**config.mk**
```make
export PLATFORM = asap7
export DESIGN_NAME = serial_addsub_seq
export DESIGN_NICKNAME = d
export VERILOG_FILES = /design/src/rtl/serial_addsub_seq.sv
export SDC_FILE = /design/constraint.sdc
export NUM_CORES = 1
export LEC_CHECK = 0
export ABC_AREA = 1
export BUFFER_PORTS_ARGS = -buffer_cell BUFx2_ASAP7_75t_R
export CORE_UTILIZATION = 25
export CORNER = WC
export CTS_CLUSTER_DIAMETER = 20
export DETAILED_ROUTE_END_ITERATION = 8
export PLACE_DENSITY = 0.44
export SYNTH_ARGS = -nofsm -noshare
export SYNTH_HDL_FRONTEND = slang
export SYNTH_HIERARCHICAL = 1
export SYNTH_MINIMUM_KEEP_SIZE = 0
export SYNTH_SLANG_ARGS = --single-unit
```
**constraint.sdc**
```tcl
# times in ps, capacitances in fF
create_clock -name Clk -period 700 [get_ports Clk]
set_clock_uncertainty 20 [all_clocks]
set_input_delay 105 -clock Clk [delete_from_list [all_inputs] [get_ports Clk]]
set_output_delay 105 -clock Clk [all_outputs]
set_load 3 [all_outputs]
```
**src/rtl/serial_addsub_seq.sv**
```systemverilog
// ---------------------------------------------------------------------------
// serial_addsub_seq
// Bit-serial add/subtract sequencer. A single one-bit FullAdder is time-shared
// to produce a WIDTH-bit sum or difference, one bit per clock, LSB first.
//
// Ports
//   Clk       in   1      clock, rising edge
//   Rst_n     in   1      synchronous active-low reset
//   Start     in   1      request; accepted only in IDLE or DONE
//   Sub       in   1      0 = A+B, 1 = A-B (sampled with Start)
//   A, B      in   WIDTH  operands (sampled with Start)
//   Busy      out  1      high while the operation is running
//   Done      out  1      one-cycle pulse; Result and flags valid
//   Result    out  WIDTH  sum/difference, held until next accepted Start
//   Cout      out  1      final carry out (for Sub: 1 = no borrow)
//   Overflow  out  1      two's-complement signed overflow
//   Zero      out  1      Result == 0
// ---------------------------------------------------------------------------

// One-bit full adder shared by every bit position.
module FullAdder (
  input  logic A,
  input  logic B,
  input  logic Cin,
  output logic Out,
  output logic Cout
);
  assign Out  = A ^ B ^ Cin;
  assign Cout = (A & B) | (Cin & (A ^ B));
endmodule

module serial_addsub_seq #(
  parameter int WIDTH = 16
) (
  input  logic             Clk,
  input  logic             Rst_n,
  input  logic             Start,
  input  logic             Sub,
  input  logic [WIDTH-1:0] A,
  input  logic [WIDTH-1:0] B,
  output logic             Busy,
  output logic             Done,
  output logic [WIDTH-1:0] Result,
  output logic             Cout,
  output logic             Overflow,
  output logic             Zero
);

  localparam int CW = $clog2(WIDTH);
  localparam logic [CW-1:0] LAST_BIT = CW'(WIDTH - 1);
  localparam logic [CW-1:0] MSB_M1   = CW'(WIDTH - 2);

  typedef enum logic [1:0] {
    S_IDLE = 2'd0,
    S_RUN  = 2'd1,
    S_DONE = 2'd2
  } state_t;

  state_t r_state;
  state_t w_state_next;

  logic [WIDTH-1:0] r_op_a;
  logic [WIDTH-1:0] r_op_b;
  logic [WIDTH-1:0] r_result;
  logic [CW-1:0]    r_count;
  logic             r_sub;
  logic             r_carry;
  logic             r_c_msb;
  logic             r_cout;
  logic             r_overflow;
  logic             r_zero;

  logic             w_accept;
  logic             w_running;
  logic             w_last;
  logic             w_fa_b;
  logic             w_fa_out;
  logic             w_fa_cout;
  logic [WIDTH-1:0] w_result_next;

  // Start is only honoured when no operation is in flight.
  assign w_accept  = Start && (r_state != S_RUN);
  assign w_running = (r_state == S_RUN);
  assign w_last    = w_running && (r_count == LAST_BIT);

  // Subtraction is A + ~B + 1: invert B per bit, the +1 comes from the
  // carry flop being preloaded with Sub.
  assign w_fa_b = r_op_b[0] ^ r_sub;

  FullAdder u_fa (
    .A    (r_op_a[0]),
    .B    (w_fa_b),
    .Cin  (r_carry),
    .Out  (w_fa_out),
    .Cout (w_fa_cout)
  );

  // New sum bit enters at the MSB so that after WIDTH shifts bit 0 lands
  // at position 0.
  assign w_result_next = {w_fa_out, r_result[WIDTH-1:1]};

  // ---------------- FSM: state register ----------------
  always_ff @(posedge Clk) begin
    if (!Rst_n) begin
      r_state <= S_IDLE;
    end else begin
      r_state <= w_state_next;
    end
  end

  // ---------------- FSM: next-state logic ----------------
  always_comb begin
    w_state_next = r_state;
    case (r_state)
      S_IDLE:  if (Start) w_state_next = S_RUN;
      S_RUN:   if (r_count == LAST_BIT) w_state_next = S_DONE;
      S_DONE:  w_state_next = Start ? S_RUN : S_IDLE;
      default: w_state_next = S_IDLE;
    endcase
  end

  // ---------------- FSM: outputs ----------------
  always_comb begin
    Busy = 1'b0;
    Done = 1'b0;
    case (r_state)
      S_RUN:   Busy = 1'b1;
      S_DONE:  Done = 1'b1;
      default: begin
        Busy = 1'b0;
        Done = 1'b0;
      end
    endcase
  end

  // ---------------- Datapath ----------------
  always_ff @(posedge Clk) begin
    if (!Rst_n) begin
      r_op_a     <= '0;
      r_op_b     <= '0;
      r_result   <= '0;
      r_count    <= '0;
      r_sub      <= 1'b0;
      r_carry    <= 1'b0;
      r_c_msb    <= 1'b0;
      r_cout     <= 1'b0;
      r_overflow <= 1'b0;
      r_zero     <= 1'b0;
    end else if (w_accept) begin
      r_op_a   <= A;
      r_op_b   <= B;
      r_sub    <= Sub;
      r_carry  <= Sub;
      r_count  <= '0;
      r_result <= '0;
    end else if (w_running) begin
      r_result <= w_result_next;
      r_op_a   <= {1'b0, r_op_a[WIDTH-1:1]};
      r_op_b   <= {1'b0, r_op_b[WIDTH-1:1]};
      r_carry  <= w_fa_cout;
      r_count  <= r_count + CW'(1);
      // Carry leaving bit WIDTH-2 is the carry into the MSB.
      if (r_count == MSB_M1) begin
        r_c_msb <= w_fa_cout;
      end
      // Flags change only when the final bit is produced.
      if (w_last) begin
        r_cout     <= w_fa_cout;
        r_overflow <= w_fa_cout ^ r_c_msb;
        r_zero     <= (w_result_next == '0);
      end
    end
  end

  assign Result   = r_result;
  assign Cout     = r_cout;
  assign Overflow = r_overflow;
  assign Zero     = r_zero;

endmodule
```
After elaboration in Yosys (flattened, before gate mapping)
Index checks and enable logic that the tools add are counted.
{"block": "classes", "bitwise": 9, "n_addsub": 1, "reduce_logical": 9, "eq_ne": 7, "mux": 12}
{"operator": "$mux 16", "n": 4}
{"operator": "$logic_not 16->1", "n": 1}
{"operator": "$eq 4x4->1 const B", "n": 2}
{"operator": "$pmux 2 s3", "n": 1}
{"operator": "$reduce_and 3->1", "n": 2}
{"operator": "$mux 1", "n": 5}
{"operator": "$add 4x1->4 const B", "n": 1}
{"operator": "$mux 2", "n": 2}
{"operator": "$ne 2x1->1 const B", "n": 2}
{"operator": "$xor 1x1->1", "n": 4}
{"operator": "$and 1x1->1", "n": 2}
{"operator": "$eq 2x1->1 const B", "n": 1}
{"operator": "$eq 2x2->1 const B", "n": 1}
{"operator": "$logic_and 1x1->1", "n": 2}
{"operator": "$logic_not 2->1", "n": 1}
{"operator": "$ne 2x2->1 const B", "n": 1}
{"operator": "$not 1->1", "n": 2}
{"operator": "$reduce_and 2->1", "n": 1}
{"operator": "$reduce_bool 2->1", "n": 1}
{"operator": "$reduce_or 2->1", "n": 1}
{"operator": "$or 1x1->1", "n": 1}
{"block": "word_totals", "register_bits": 60}

Logic depth before layout (Yosys ltp)
Gate-level depths: netlist of run 1.
{"block": "logic_depth", "ltp_word": 6, "ltp_mapped": 8}

Hierarchy
The synthesis of run 1 kept the hierarchy.
{"mod": "serial_addsub_seq", "n_inst": 1, "cells_each": 340, "area_per_inst_um2": 45.592, "seq_area_each_um2": 17.496}
{"mod": "FullAdder", "n_inst": 1, "cells_each": 3, "area_per_inst_um2": 0.350, "seq_area_each_um2": 0.000}

Worst setup path before layout of run 1
No wires, ideal clock.
{"block": "synth_path", "kind": "register to register", "from": "register r_sub", "to": "register r_zero (netlist: Zero)", "period_less_slack_ps": 383.9, "arrival_ps": 334.1, "slack_ps": 316.1, "stages_incl_launch_ff": 9, "setup_ps": 29.8, "cell_sequence": "DFFHQNx1 -> XOR2x2 -> FAx1 -> INVx3 -> NOR2x1 -> NAND2x1 -> NOR2x1 -> AOI21x1 -> NOR2x1"}
{"block": "synth_between", "elab_chain_cells": 4}
{"element": "from (decl)", "line_no": "66", "source": "logic r_sub;"}
{"element": "from (signal assigned)", "line_no": "152", "source": "r_sub <= Sub;"}
{"element": "$xor 1x1->1", "line_no": "88", "source": "assign w_fa_b = r_op_b[0] ^ r_sub;"}
{"element": "named net w_fa_b", "line_no": "76", "source": "logic w_fa_b;"}
{"element": "$xor 1x1->1 (2 in series)", "line_no": "28", "source": "assign Out = A ^ B ^ Cin;"}
{"element": "named net w_fa_out", "line_no": "77", "source": "logic w_fa_out;"}
{"element": "$logic_not 16->1", "line_no": "170", "source": "r_zero <= (w_result_next == '0);"}
{"element": "to (signal assigned)", "line_no": "170"}
{"element": "to (decl)", "line_no": "71", "source": "logic r_zero;"}
The timed path passes the listed nets, and every way through them passes these cells.
A chain may end at the register's enable or synchronous reset.

Worst setup path after layout of run 1
{"block": "layout_path", "from": "register r_state[1]", "to": "output Busy"}
{"block": "layout_between", "elab_chain_cells": 2}
{"element": "from (decl)", "line_no": "59", "source": "state_t r_state;"}
{"element": "from (signal assigned)", "line_no": "107", "source": "r_state <= w_state_next;"}
{"element": "$eq 2x1->1", "line_no": "126", "source": "case (r_state)"}
{"element": "$mux 1", "line_no": "126"}
{"element": "to (decl)", "line_no": "41", "source": "output logic Busy,"}
No other way between the ends.

==> key figures, run 1 <==
Outcome
  – Status: finished clean

Synth
  – Mapped Area: 45.9 um^2
  – Warnings, synthesis: 33
  – Flop and latch count out of synthesis: 60
  – Synth Flop Type: DFFHQNx1
  – Register area share after synthesis: 38.1%
  – Syn nets: 380
  – Yosys cell types: 28
  – Cells after synthesis: 343
  – Mean Syn Cell Area: 0.134 um^2
  – Ys async rst share: 0%

Timing
  – Crit path time final: 567 ps
  – Highest clock rate: 1770 MHz
  – Setup TNS: 0 ps
  – Worst Max-Slew Pin Slew: 280 ps
  – Setup Viol. Count Final: 0
  – Slew Viols, Final: 0
  – Rel. slew slack: 12.4%
  – RSZ-0062 raised after global routing: no
  – Hold Fails Final Rpt: 0
  – Final period utilization: 80.9%

Critical path
  – Worst Setup EP: Busy
  – Reg2Reg Depth: 5
  – Crit. End Element: output port
  – Max FO, Critical Path: 31
  – Crit path largest cell delay: 111 ps
  – Crit-path leading delay family: buffers and inverters
  – Cell count along the critical path: 4
  – Crit path from: r_state[1]$_SDFFE_PN0P_
  – CP Cell Sequence: INVx2, NOR2x2, BUFx6f, BUFx2
  – WP data arrival: 442 ps
  – Crit path launch type: register
  – Crit-path slowest cell: DFFHQNx1
  – Setup Crit Path Kind: reg -> out
  – FF-to-FF setup slack: 231 ps
  – Number of buffers and inverters on the critical path: 3
  – Required time of the critical path: 575 ps
  – Reg2reg start: r_state[1]$_SDFFE_PN0P_
  – Worst r2r dst: r_op_b[7]$_SDFFE_PN0P_

Layout
  – Cell area after layout: 52.4 um^2
  – Antenna diodes: 0
  – Nets@finish: 431
  – Util after Layout: 29.4%
  – Fill count: 865
  – Share of layout cells above drive strength 1: 29.6%
  – Area Growth Syn to Fin: 14.1%

Clock tree
  – CTS Root Cell: BUFx4
  – Clock Tree Buf Depth: 2
  – Worst skew pair latency: 89 ps
  – PostCTS Resize Cnt: 0
  – CTS Hold Buffers Added: 0
  – H-tree lvl count: 3
  – CTS sink cnt: 60
  – Post-CTS setup buffer count: 0
  – Num CTS Buffers: 9
  – CTS tree: built
  – Reg clk slew, reported paths: 32 ps

Floorplan
  – Core Rows: 49
  – Core area: 179 um^2
  – DIE HEIGHT: 15.6 um
  – Horiz. Die Dim: 15.6 um
  – Die area: 242 um^2
  – I/O pin count: 57
  – Initial Utilization: 25.7%

Pwr
  – Pleak: 644 nW
  – Worst VDD drop: 0.969 mV
  – PwrDens: 3560 mW/mm^2

Global route
  – Number of global-route vias before repair: 2856
  – Congestion Overflow GR: 0
  – First-pass GRT wire length: 1.38 mm
  – Largest net degree at the start of global routing: 36
  – GRT Overall Usage: 4.49%

Placement
  – Hpwl dp: 595 um
  – DP Area: 50.3 um^2
  – IO Port Bufs: 56
  – Routability congestion estimate: 0.518

Drt
  – Iteration count of the initial detailed-routing pass: 3
  – Drc violations: 0
  – Vias per cell: 5.70
  – Post-DR wirelength/cell: 1.71 um
  – Initial DRC count: 14
  – Routed via count: 2832
  – Total Wirelength: 850 um
  – Number of routed nets with antenna violations: 0

Worst hold path
  – Hold depth: 3
  – Hold Path Class: in -> reg

Run
  – Max cap viols: 0
==> flip-flops by register name, summed over array words and instances, names as in the netlist <==
signal	count
Zero	1
r_op_a	16
Cout	1
r_sub	1
r_c_msb	1
r_op_b	16
Overflow	1
r_count	4
r_state	2
r_carry	1
Result	16
==> cell usage after synthesis, types with 2 or more instances <==
cell type	count	area (um^2)
BUFx4f	2	0.233
BUFx12f	4	1.05
INVx1	53	2.32
NOR2x1	30	2.62
INVx3	3	0.219
OAI21x1	3	0.350
AO21x1	19	1.66
BUFx6f	9	1.31
AND3x4	4	0.816
NOR2x2	3	0.437
OR2x2	2	0.175
AND2x4	11	1.60
BUFx2	3	0.219
AND2x2	11	0.962
DFFHQNx1	60	17.5
AOI21x1	34	3.97
NAND2x1	45	3.94
OR3x1	2	0.175
OA21x2	3	0.306
INVx2	2	0.117
XOR2x2	2	0.321
AOI22x1	32	4.67
==> worst reg2reg max path: stages (launching register included) <==
cell and delay, ps:
DFFHQNx1 111, INVx2 32, NOR2x2 51, NOR2x2 133
AOI22x1 72, AOI21x1 26
==> report_power, final <==
| part | switching [mW] | internal [mW] | total [mW] |
|---|---|---|---|
| registers | 0.00125 | 0.0840 | 0.0854 |
| clock network | 0.0291 | 0.0441 | 0.0733 |
| logic | 0.0180 | 0.00957 | 0.0280 |
| total | 0.0484 | 0.138 | 0.187 |
==> placed cells by master, fill, tap and decap left out, drive strengths merged <==
cell type	netlist	routed
AND2	22	22
AND3	5	5
AO21	19	19
AOI21	34	34
AOI22	32	32
BUF	19	74
DFFHQN	60	60
FA	1	1
INV	58	59
NAND2	46	46
NAND3	2	2
NOR2	33	33
OA21	3	3
OAI21	3	3
OR2	2	2
OR3	2	2
XOR2	2	2
==> how the worst min path moves through the flow <==
stage                         endpoint  slack [ps]                     from
2_1_floorplan  r_op_a[15]$_SDFFE_PN0P_          76  r_op_a[15]$_SDFFE_PN0P_
3_3_place_gp   r_op_a[15]$_SDFFE_PN0P_          78  r_op_a[15]$_SDFFE_PN0P_
3_5_place_dp   r_op_a[15]$_SDFFE_PN0P_          79  r_op_a[15]$_SDFFE_PN0P_
4_1_cts        r_op_a[15]$_SDFFE_PN0P_          23                    A[15]
5_1_grt         r_op_b[8]$_SDFFE_PN0P_          19                     B[8]
6_report       r_op_a[15]$_SDFFE_PN0P_          25                    A[15]
==> area by class of cell <==
class	instances	area [um^2]	share of cell area, %
clock buffer	15	2.07	3.95
clock inverter	1	0.0729	0.139
inverter	58	2.67	5.09
multi-input combinational	206	22.9	43.7
sequential	60	17.5	33.4
tap	98	2.86	5.45
timing repair buffer	59	4.37	8.34
==> metal layers <==
metal	vias up	track usage (%)	routed length [um]
M7	-	0	0
M6	0	0	0
M5	0	1.44	30
M4	33	2.36	64
M3	106	8.41	387
M2	1507	9.82	368
M1	1186	-	-
==> metrics by stage <==
stage	setup slack (ps)	std cells	power, mW	hold slack [ps]
after floorplan	316	343	0.115	76.0
after global placement	233	481	0.117	77.9
after detailed placement	229	481	0.117	79.1
after CTS	131	497	0.189	22.7
after global routing	111	497	0.193	19.3
final	133	497	0.187	25.2
==> logic make-up after synthesis <==
| kind of cell | after synthesis | synth area share (%) |
|---|---|---|
| AOI/OAI and AO/OA | 91 | 23.8 |
| xor gates and xnor gates | 2 | 0.698 |
| adders and majority gates | 1 | 0.444 |
| buffers and inverters | 77 | 12.1 |
| DFF | 60 | 38.1 |
| and+or+nand+nor | 112 | 24.8 |
Power figures use the tool's default switching activity.
==> run 2: changes to the inputs <==
clock period = 570 ps   (was 700 ps; I/O delays follow)
==> run 2 against run 1 <==
Against the previous run: sequential power grew 23%; global-route usage shrank 0.050 points; register-to-register slack lost 83 ps; core utilization shrank 0.16 points; wire length shrank 1.4%; worst hold slack lost 17 ps; critical path type unchanged; critical endpoint unchanged; largest power group unchanged.
==> key figures, run 2 (synthesized netlist as in run 1, its figures left out) <==
Drt
  – Number of routed nets with antenna violations: 0 (unchanged)
  – Iteration count of the initial detailed-routing pass: 3 (unchanged)
  – DR WL M3: 360 um (-7.0%)
  – Drc violations: 0 (unchanged)
  – WL M4: 72 um (+13%)
  – Post-DR wirelength/cell: 1.68 um (-1.6%)
  – Total Wirelength: 838 um (-1.4%)
  – Routed via count: 2824 (-0.28%)
  – Initial DRC count: 45 (+31)
  – WL M2: 367 um (-0.27%)
  – Vias per cell: 5.67 (-0.48%)

Floorplan
  – Initial Utilization: 25.7% (unchanged)
  – Die area: 242 um^2 (unchanged)
  – Core area: 179 um^2 (unchanged)
  – I/O pin count: 57 (unchanged)
  – DIE HEIGHT: 15.6 um (unchanged)
  – Core Rows: 49 (unchanged)
  – Horiz. Die Dim: 15.6 um (unchanged)

Layout
  – Fill count: 846 (-2.2%)
  – Nets@finish: 434 (+0.70%)
  – Share of layout cells above drive strength 1: 29.8% (+0.18 points)
  – Commonest non-fill, non-tap cell in the layout: DFFHQNx1
  – Antenna diodes: 0 (unchanged)
  – Most frequent cells in the layout: DFFHQNx1 (60), BUFx2 (58), INVx1 (53)
  – Area Growth Syn to Fin: 13.5%
  – Non-filler cells, final: 498 (+0.20%)
  – FF/Latch Area: 17.5 um^2 (unchanged)
  – Area taken by multi-input logic gates: 22.9 um^2 (unchanged)

Placement
  – Routability congestion estimate: 0.511 (-1.4%)
  – Hpwl dp: 581 um (-2.3%)
  – Pre-CTS WS: 142 ps (-87.2 ps)
  – Placed cell count: 484 (+0.62%)
  – IO Port Bufs: 56 (unchanged)

Critical path
  – Crit. End Element: output port
  – Required time of the critical path: 465 ps (-110 ps)
  – Crit path launch type: register
  – WP data arrival: 400 ps (-42 ps)
  – Crit path largest cell delay: 109 ps (-2 ps)
  – Max FO, Critical Path: 39 (+26%)
  – Crit-path slowest cell: DFFHQNx1
  – CP Cell Sequence: INVx2, NOR2x2, BUFx6f, BUFx2
  – Setup Crit Path Kind: reg -> out

Timing
  – Highest clock rate: 1980 MHz
  – Final period utilization: 88.6%
  – Setup TNS: 0 ps (unchanged)
  – Hold Slack: 8.64 ps (-16.5 ps)
  – Final Worst Setup Slack: 64.8 ps (-68.7 ps)
  – Crit path time final: 505 ps
  – Hold Fails Final Rpt: 0 (unchanged)
  – Setup Viol. Count Final: 0 (unchanged)
  – Slew Viols, Final: 0 (unchanged)
  – Rel. slew slack: 38.0% (+26 points)
  – RSZ-0062 raised after global routing: no
  – Worst Max-Slew Pin Slew: 198 ps (-82.1 ps)

Global route
  – First-pass GRT wire length: 1.36 mm (-1.2%)
  – GRT Overall Usage: 4.44% (-0.050 points)
  – Congestion Overflow GR: 0 (unchanged)
  – Largest net degree at the start of global routing: 40 (+11%)
  – Number of global-route vias before repair: 2786 (-2.5%)

Pwr
  – Psw: 57.1 uW (+18%)
  – Overall power: 208 uW (+11%)
  – Worst VDD drop: 0.933 mV (-3.7%)
  – Internal: 150 uW (+9.1%)
  – Clock Power Share: 32.8% (-6.5 points)
  – Pleak: 638 nW (-1.0%)
  – Switch share: 27.5% (+1.5 points)
  – Combinational group share of total power: 16.7% (+1.7 points)
  – Flop pwr share: 50.4% (+4.7 points)
  – PwrDens: 3990 mW/mm^2 (+12%)

Run
  – Max cap viols: 0 (unchanged)

Clock tree
  – CTS sink cnt: 60 (unchanged)
  – Worst skew pair latency: 88 ps (about the same)
  – CTS tree: built
  – CTS Hold Buffers Added: 0 (unchanged)
  – Reg clk slew, reported paths: 29 ps (-3 ps)
  – H-tree lvl count: 3 (unchanged)
  – Num CTS Buffers: 9 (unchanged)
  – Post-CTS setup buffer count: 0 (unchanged)
  – CTS Root Cell: BUFx4
  – PostCTS Resize Cnt: 0 (unchanged)
  – Clock Tree Buf Depth: 2 (unchanged)

Worst hold path
  – Hold Path Class: in -> reg

Outcome
  – Status: finished clean
-- run 2: changes by cell type in the layout (fill, tap and decap cells not counted) --
cell	change
BUFx5	+1
BUFx6f	+1
BUFx10	-1
BUFx2	-1
BUFx3	+2
BUFx24	-1
-- run 2: worst paths after layout --
check / startpoint / endpoint / slack [ps] / cells past startpoint
worst min-delay path: A[15] / r_op_a[15]$_SDFFE_PN0P_ / 9 / 3
worst max register to register: r_state[1]$_SDFFE_PN0P_ / r_count[2]$_SDFFE_PP0P_ / 148 / 6
worst max-delay path: r_state[1]$_SDFFE_PN0P_ / Busy / 65 / 4
worst min register to register: r_op_a[1]$_SDFFE_PN0P_ / r_op_a[0]$_SDFFE_PN0P_ / 77 / 3
-- run 2: power groups by stage --
stage                     Clock [mW]  Combinational [mW]  Sequential (mW)
after floorplan                    0              0.0326            0.108
after global placement             0              0.0352            0.109
after detailed placement           0              0.0352            0.109
after CTS                     0.0706              0.0354            0.105
after global routing          0.0741              0.0372            0.105
final                         0.0683              0.0348            0.105
-- run 2: layer usage --
| metal | global-route usage [%] | part of all wire [%] | vias up |
|---|---|---|---|
| M3 | 7.82 | 43 | 118 |
| M5 | 1.63 | 4.5 | 0 |
| M1 | - | - | 1190 |
| M2 | 10.0 | 44 | 1480 |
| M4 | 2.46 | 8.6 | 36 |
| M6 | 0 | 0 | 0 |
| M7 | 0 | 0 | - |
-- run 2: worst max-delay path, delay by kind of cell (launching register included) --
family        cells  cell delay [ps]
buf+inv           3              171
flops             1              109
simple gates      1               26
-- run 2: per-stage QoR --
step / instance area [um^2] / util, %
2_1_floorplan: 45.9 / -
3_3_place_gp: 50.7 / 28.4
3_5_place_dp: 50.7 / 28.4
4_1_cts: 52.2 / 29.2
5_1_grt: 52.2 / 29.2
6_report: 52.2 / 29.2
-- run 2: area by class of cell --
class	count	share of cell area, %
tap	98	5.48
clock buffer	13	2.74
clock inverter	1	0.140
inverter	58	5.12
timing repair buffer	62	9.09
multi-input combinational	206	43.9
sequential	60	33.5
